===== config.mk =====
export PLATFORM = ihp-sg13g2
export DESIGN_NAME = recirculacion_retorno
export DESIGN_NICKNAME = d
export VERILOG_FILES = /design/src/rtl/recirc_pkg.sv /design/src/rtl/recirc_fifo.sv /design/src/rtl/recirculacion_retorno.sv
export SDC_FILE = /design/constraint.sdc
export NUM_CORES = 1
export LEC_CHECK = 0
export BUFFER_PORTS_ARGS = -buffer_cell sg13g2_buf_4
export CORE_MARGIN = 25
export CORE_UTILIZATION = 53
export DETAILED_ROUTE_END_ITERATION = 12
export HOLD_SLACK_MARGIN = 0.02
export PLACE_DENSITY = 0.81
export SLEW_MARGIN = 20
export SYNTH_ARGS = -nofsm -noshare
export SYNTH_HDL_FRONTEND = slang
export SYNTH_HIERARCHICAL = 1
export SYNTH_SLANG_ARGS = --single-unit
export TNS_END_PERCENT = 100

===== constraint.sdc =====
create_clock -name clk -period 2.5 [get_ports clk]
set_clock_uncertainty 0.15 [all_clocks]
set_input_delay 0.5 -clock clk [delete_from_list [all_inputs] [get_ports clk]]
set_output_delay 0.5 -clock clk [all_outputs]
set_load 0.005 [all_outputs]

===== src/rtl/recirc_pkg.sv =====
// Shared encodings and types for the recirculation return stage.
package recirc_pkg;

    localparam int DEF_DATA_W = 8;
    localparam int DEF_DEPTH  = 4;
    localparam int LANES      = 4;

    typedef enum logic [1:0] {
        SRC_IDLE   = 2'd0,
        SRC_LIVE   = 2'd1,
        SRC_REPLAY = 2'd2
    } src_t;

    typedef struct packed {
        logic [DEF_DATA_W-1:0] lane3;
        logic [DEF_DATA_W-1:0] lane2;
        logic [DEF_DATA_W-1:0] lane1;
        logic [DEF_DATA_W-1:0] lane0;
    } lane_group_t;

endpackage


===== src/rtl/recirc_fifo.sv =====
// Synchronous FIFO of fixed-width words; full/empty come from the occupancy count.
module recirc_fifo #(
    parameter int WIDTH = 32,
    parameter int DEPTH = 4
) (
    input  logic                     clk,
    input  logic                     reset_L,
    input  logic                     push,
    input  logic [WIDTH-1:0]         din,
    input  logic                     pop,
    output logic [WIDTH-1:0]         head,
    output logic [$clog2(DEPTH):0]   count,
    output logic                     full,
    output logic                     empty
);

    localparam int PTR_W = $clog2(DEPTH);
    localparam int CNT_W = PTR_W + 1;

    logic [WIDTH-1:0] mem [DEPTH];
    logic [PTR_W-1:0] wr_ptr;
    logic [PTR_W-1:0] rd_ptr;
    logic             do_push;
    logic             do_pop;

    assign full    = (count == CNT_W'(DEPTH));
    assign empty   = (count == '0);
    assign do_push = push && !full;
    assign do_pop  = pop && !empty;
    assign head    = mem[rd_ptr];

    // NOTE: storage is left out of reset; only pointers and count define
    // validity, so clearing the array would just add reset fanout.
    always_ff @(posedge clk) begin
        if (do_push) begin
            mem[wr_ptr] <= din;
        end
    end

    // Power-of-two depth lets the pointers wrap naturally.
    always_ff @(posedge clk or negedge reset_L) begin
        if (!reset_L) begin
            wr_ptr <= '0;
            rd_ptr <= '0;
            count  <= '0;
        end else begin
            if (do_push) begin
                wr_ptr <= wr_ptr + PTR_W'(1);
            end
            if (do_pop) begin
                rd_ptr <= rd_ptr + PTR_W'(1);
            end
            case ({do_push, do_pop})
                2'b10:   count <= count + CNT_W'(1);
                2'b01:   count <= count - CNT_W'(1);
                default: count <= count;
            endcase
        end
    end

endmodule


===== src/rtl/recirculacion_retorno.sv =====
// Return end of the recirculation loop: buffers tester groups and replays
// them into idle live-stream slots; live data always wins.
module recirculacion_retorno
    import recirc_pkg::*;
#(
    parameter int DATA_W = DEF_DATA_W,
    parameter int DEPTH  = DEF_DEPTH
) (
    input  logic                    clk,
    input  logic                    reset_L,
    input  logic [DATA_W-1:0]       In0,
    input  logic [DATA_W-1:0]       In1,
    input  logic [DATA_W-1:0]       In2,
    input  logic [DATA_W-1:0]       In3,
    input  logic                    validIn,
    input  logic [DATA_W-1:0]       rec0,
    input  logic [DATA_W-1:0]       rec1,
    input  logic [DATA_W-1:0]       rec2,
    input  logic [DATA_W-1:0]       rec3,
    input  logic                    rec_valid,
    output logic                    rec_ready,
    output logic [DATA_W-1:0]       data_out0,
    output logic [DATA_W-1:0]       data_out1,
    output logic [DATA_W-1:0]       data_out2,
    output logic [DATA_W-1:0]       data_out3,
    output logic                    valid_out,
    output logic [1:0]              src,
    output logic                    fifo_full,
    output logic                    fifo_empty,
    output logic [$clog2(DEPTH):0]  count,
    output logic                    overflow
);

    localparam int GRP_W = LANES * DATA_W;

    logic [GRP_W-1:0] head;
    logic             push;
    logic             pop;
    src_t             src_q;

    assign rec_ready = !fifo_full;
    assign push      = rec_valid && rec_ready;
    assign pop       = !validIn && !fifo_empty;
    assign src       = src_q;

    recirc_fifo #(
        .WIDTH (GRP_W),
        .DEPTH (DEPTH)
    ) u_fifo (
        .clk     (clk),
        .reset_L (reset_L),
        .push    (push),
        .din     ({rec3, rec2, rec1, rec0}),
        .pop     (pop),
        .head    (head),
        .count   (count),
        .full    (fifo_full),
        .empty   (fifo_empty)
    );

    // Selection state is the registered source; outputs follow it by one cycle.
    always_ff @(posedge clk or negedge reset_L) begin
        if (!reset_L) begin
            data_out0 <= '0;
            data_out1 <= '0;
            data_out2 <= '0;
            data_out3 <= '0;
            valid_out <= 1'b0;
            src_q     <= SRC_IDLE;
            overflow  <= 1'b0;
        end else begin
            if (validIn) begin
                data_out0 <= In0;
                data_out1 <= In1;
                data_out2 <= In2;
                data_out3 <= In3;
                valid_out <= 1'b1;
                src_q     <= SRC_LIVE;
            end else if (!fifo_empty) begin
                data_out0 <= head[0*DATA_W +: DATA_W];
                data_out1 <= head[1*DATA_W +: DATA_W];
                data_out2 <= head[2*DATA_W +: DATA_W];
                data_out3 <= head[3*DATA_W +: DATA_W];
                valid_out <= 1'b1;
                src_q     <= SRC_REPLAY;
            end else begin
                data_out0 <= '0;
                data_out1 <= '0;
                data_out2 <= '0;
                data_out3 <= '0;
                valid_out <= 1'b0;
                src_q     <= SRC_IDLE;
            end
            if (rec_valid && fifo_full) begin
                overflow <= 1'b1;
            end
        end
    end

endmodule


# ---- Word level (Yosys, flattened, before mapping)
# Memories as Yosys holds them, arrays and structs flattened.
# Index checks and enable logic that the tools add are counted.
dict set report totals {
  register_bits 43
  ramBits 128
  in_bits 68
  elab_cells 43
  mem_count 1
}
dict set report op_classes {
  add_sub_neg 4
  eq_ne 3
  mux 15
  n_reduce_logical 10
}
# memory depth width rd rd_clocked_by_memory_dff write_ports line_no
set memory_table {}
lappend memory_table {u_fifo.mem 4 32 1 0 1 recirc_fifo.sv:20} ;# logic [WIDTH-1:0] mem [DEPTH];
# op n
set ops {}
lappend ops {{8-bit two-way mux} 8}
lappend ops {{3-bit one-hot mux with 2 select lines} 1}
lappend ops {{1-bit logical AND} 5}
lappend ops {{2-bit by 1-bit adder with 2-bit output (second input constant)} 2}
lappend ops {{1-bit two-way mux} 4}
lappend ops {{2-bit two-way mux} 2}
lappend ops {{3-bit by 1-bit adder with 3-bit output (second input constant)} 1}
lappend ops {{3-bit == test (second input constant)} 1}
lappend ops {{1-bit zero test} 3}
lappend ops {{3-bit zero test} 1}
lappend ops {{3-bit by 1-bit subtractor with 3-bit output (second input constant)} 1}
lappend ops {{2-bit by 1-bit == test with 1-bit output (second input constant)} 1}
lappend ops {{2-bit == test (second input constant)} 1}
lappend ops {{2-bit nonzero test} 1}

# ---- Depth between registers and ports, before layout
dict set report logic_depth {
  ltp_word 6
  depth_mapped 12
  mapped_depth_nobuf 7
}

# ---- By module
# Netlist, hierarchy kept.
# mod n_inst cells_each area_each_um2 seq_area_each_um2
set modules_own_cells {}
lappend modules_own_cells {recirc_fifo 1 362 10989.8 6613.5}
lappend modules_own_cells {recirculacion_retorno 1 142 2892.2 1763.6}

# ---- Worst setup path before layout
# Ideal clock, no wire load.
dict set report synth_timing {
  kind {input -> register}
  from {input rec_valid}
  to {memory u_fifo.mem[0][0]}
  setup_time_ps 122
  arrival_ps 1389
  required_time_ps 2228
  setup_slack_ps 840
  path_stages 6
  cell_sequence {nor2b_1 buf_2 inv_1 nor4_2 buf_8 mux2_1}
}
dict set report synth_between {
  elab_chain_len 4
}
# item line_no
set synth_lines {}
lappend synth_lines {{start: declaration} recirculacion_retorno.sv:20} ;# input logic rec_valid,
lappend synth_lines {{1-bit logical AND} recirculacion_retorno.sv:42} ;# assign push = rec_valid && rec_ready;
lappend synth_lines {{1-bit logical AND} recirc_fifo.sv:28} ;# assign do_push = push && !full;
lappend synth_lines {{1-bit two-way mux} recirc_fifo.sv:35} ;# if (do_push) begin
lappend synth_lines {{1-bit two-way mux (implied by the code)} recirc_fifo.sv:36} ;# mem[wr_ptr] <= din;
lappend synth_lines {{end: declaration} recirc_fifo.sv:20}
# No other way between the ends.

# ---- Worst setup path after layout
dict set report layout_timing {
  from {register u_fifo.count[0]}
  to {memory u_fifo.mem[1][31]}
}
dict set report layout_between {
  elab_chain_len 6
}
# item line_no
set layout_lines {}
lappend layout_lines {{start: declaration} recirc_fifo.sv:12} ;# output logic [$clog2(DEPTH):0] count,
lappend layout_lines {{start signal: assignment} recirc_fifo.sv:54} ;# 2'b10: count <= count + CNT_W'(1);
lappend layout_lines {{start signal: assignment} recirc_fifo.sv:55} ;# 2'b01: count <= count - CNT_W'(1);
lappend layout_lines {{start signal: assignment} recirc_fifo.sv:56} ;# default: count <= count;
lappend layout_lines {{3-bit == test} recirc_fifo.sv:26} ;# assign full = (count == CNT_W'(DEPTH));
lappend layout_lines {{1-bit zero test} recirculacion_retorno.sv:41} ;# assign rec_ready = !fifo_full;
lappend layout_lines {{1-bit logical AND} recirculacion_retorno.sv:42}
lappend layout_lines {{named net push} recirculacion_retorno.sv:37} ;# logic push;
lappend layout_lines {{1-bit logical AND} recirc_fifo.sv:28}
lappend layout_lines {{1-bit two-way mux} recirc_fifo.sv:35}
lappend layout_lines {{1-bit two-way mux (implied by the code)} recirc_fifo.sv:36}
# The timed path passes the listed nets, and every way through them passes these cells.

==> impl_metrics.csv <==
group,metric,value,unit
synth,synth-seq-cells,171,
power_and_ir_drop,p_seq_frac,0.510,
critical_path,cp.required,2.60,ns
clock_tree,clockRootBuffer,"buf_8",
final_layout,num_antenna_cells,0,
clock_tree,clk_latency,0.37,ns
final_layout,final_core_util,0.6922,
critical_path,cp_top_family,"simple AND/OR/NAND/NOR gates",
die,dieArea,0.04488,mm2
synth,synthCells,504,
final_layout,final_layout_size_suffix_gt1_frac,0.2112,
die,std_cell_rows,42,
die,core_area,0.02560,mm2
critical_path,crit_arrival,2.11,ns
power_and_ir_drop,pwr-share-comb,0.250,
clock_tree,h-tree-depth,5,
sta,drv_fanout,1,
placed_design,dp_hpwl,19.12,mm
run_status,status,"finished with violations",
drt,routedWlPerCell,30.83,um
sta,max_slew_margin,0.8291,
die,die_width,211.8,um
clock_tree,cts_buffers,49,
critical_path,max_stage_delay,0.25,ns
final_layout,final_cell_area,0.01772,mm2
global_route,antenna_found_initial,0,
clock_tree,clock_sinks,171,
run_status,violations,"max-fanout violations",
drt,ant_nets,0,
drt,initialDrtViolationCount,195,
power_and_ir_drop,switchingPower,2425,uW
critical_path,cp_max_fo,8,
sta,worst_pin_slew,0.4286,ns
drt,totalWireLength,25.25,mm
critical_path,worst-path-buf-inv,2,
critical_path,cp_slowest_cell,"nor2b_1",
sta,finalMaxSlewViolations,0,
drt,drcViolationCount,0,
final_layout,area_delta_synth_final,27.67,%
sta,finalSetupViolCount,0,
synth,synth_cell_type_count,29,
sta,hold_viol,0,
global_route,grt_pass1_wl,38.98,mm
sta,post-route-period-util,0.8034,
drt,drt_pre_antenna_iters,4,
die,taps,0,
power_and_ir_drop,netSwitchingFraction,0.2070,
sta,fin_hold_ws,0.09331,ns
critical_path,path_cells,"nor2_2, and2_2, nor2b_1, nand2_1, a21oi_1, nor2b_1, buf_2, buf_1, mux2_1",
synth,avgSynthCellArea,27.54,um2
critical_path,cpMostUsedCell,"nor2b_1",
drt,vias,4634,
die,fp.dieH,211.8,um
clock_tree,cts_buffer_depth,3,
min_path,worstHoldPathType,"input pin to register",
clock_tree,cts_hold_repair.buffers,0,
placed_design,gp_congestion,0.5421,
sta,fin_setup_tns,0,ns
sta,min_period,2.009,ns
critical_path,worstSetupPathType,"register to register",
placed_design,port_buffers,109,
placed_design,dp_slack,0.3845,ns
global_route,track_usage,0.07660,
synth,yosysSeqAreaShare,0.6035,
power_and_ir_drop,clock_power_share,0.240,
critical_path,critPathLaunchType,"register",
run,max_cap_viol_count,0,
critical_path,end_kind,"register",
clock_tree,cts_setup_buffers,0,
power_and_ir_drop,intPower,9293,uW
clock_tree,cts_tree,"built",
clock_tree,post_cts_resized,0,
power_and_ir_drop,p_leak,0.6516,uW
global_route,grt_overflow,0,
sta,rsz0062_at_grt,"false",
sta,fin_ws,0.4915,ns
final_layout,nets,878,
placed_design,dpl_cell_area,0.01616,mm2
final_layout,fillers,1057,
drt,viasPerCell,5.658,
die,pin_count,110,
synth,netlist_area,0.01388,mm2
die,start_util,0.5422,
clock_tree,clkSlewWorstSetupHoldPaths,0.03,ns
power_and_ir_drop,ir_drop,8756,uV
global_route,grt_max_degree,17,
global_route,grt_pass1_vias,5226,
synth,yosysWarnings,4,
power_and_ir_drop,powerDensity,661.2,mW/mm2
sta,fmax,0.4979,GHz
[cell type report]
| type | instances | area (um2) | share of cell area |
|---|---|---|---|
| timing repair buffer | 166 | 2065 | 0.1165 |
| tie | 128 | 929.0 | 0.05242 |
| inverter | 2 | 10.89 | 0.0006142 |
| clock inverter | 11 | 59.88 | 0.003378 |
| multi-input combinational | 292 | 4777 | 0.2696 |
| clock buffer | 49 | 1504 | 0.08487 |
| sequential | 171 | 8377 | 0.4727 |
[sequential cells by signal, summed over array words and instances, names as in the netlist]
| signal | count |
|---|---|
| data_out2 | 8 |
| src | 2 |
| u_fifo/wr_ptr | 2 |
| u_fifo/count | 3 |
| overflow | 1 |
| data_out1 | 8 |
| u_fifo/mem | 128 |
| data_out3 | 8 |
| u_fifo/rd_ptr | 2 |
| data_out0 | 8 |
| valid_out | 1 |
[layout by cell type, fill, tap and decap left out]
master	n
dfrbpq_1	171
tiehi	128
mux2_1	127
buf_4	111
buf_1	49
buf_8	36
nand2b_1	33
mux4_1	32
nand2_1	31
o21ai_1	30
buf_16	16
inv_1	13
and2_1	6
a21o_1	6
a21oi_1	4
nor2b_1	3
nand3b_1	3
buf_2	3
nor2_2	2
nor3_1	2
xnor2_1	2
nor2_1	2
xor2_1	2
mux2_2	2
and2_2	1
nor4_2	1
nor3_2	1
nand3_1	1
and4_1	1
[cells by family (layout without fill, tap and decap cells)]
logic type	Yosys count	count (layout)	synth area share
xor+xnor	4	4	0.004182
simple gates	87	87	0.05555
other cells	1	128	0.0005228
compound gates	40	40	0.02771
buf+inv	40	228	0.05189
mux	161	161	0.2567
flops	171	171	0.6035
[layer usage]
layer / vias up / GRT usage / wire length, um
Metal3: 60 / 0.1145 / 10380
Metal2: 2110 / 0.1993 / 14550
Metal5: - / 0 / 0
Metal4: 0 / 0.001949 / 318
Metal1: 2464 / - / -
[cells in the mapped netlist, drive strengths merged]
library cell	count	area, um2
a21o	6	76.20
a21oi	4	36.29
and2	7	65.32
and4	1	14.52
buf	38	709.4
dfrbpq	171	8377
inv	2	10.89
mux2	129	2344
mux4	32	1219
nand2	31	225.0
nand2b	33	299.4
nand3	1	9.072
nand3b	3	38.10
nor2	4	36.29
nor2b	3	27.22
nor3	3	34.47
nor4	1	21.77
o21ai	30	272.2
tiehi	1	7.258
xnor2	2	29.03
xor2	2	29.03
[final timing paths]
path	startpoint	endpoint	slack, ns	cells after the start
max	u_fifo/count[0]	u_fifo/mem[1][31]	0.49	9
min	validIn	src[0]	0.09	1
max reg2reg	u_fifo/count[0]	u_fifo/mem[1][31]	0.49	9
min reg2reg	overflow	overflow	0.14	1
max in group asynchronous	reset_L	data_out1[2]	1.45	3
min in group asynchronous	reset_L	u_fifo/count[1]	0.19	1
[power groups by stage]
| stage | clock network [uW] | logic, uW | registers [uW] |
|---|---|---|---|
| floorplan | 0 | 2230 | 5820 |
| global placement | 0 | 2860 | 5960 |
| detailed placement | 0 | 2930 | 6010 |
| CTS | 2820 | 2960 | 5990 |
| global route | 2940 | 3160 | 6070 |
| finish | 2810 | 2930 | 5980 |
[metrics by stage]
step | total power (uW) | instances
5_1_grt | 12180 | 819
3_3_place_gp | 8813 | 759
2_1_floorplan | 8052 | 631
4_1_cts | 11760 | 819
6_report | 11720 | 819
3_5_place_dp | 8938 | 759
Power figures use the tool's default switching activity.
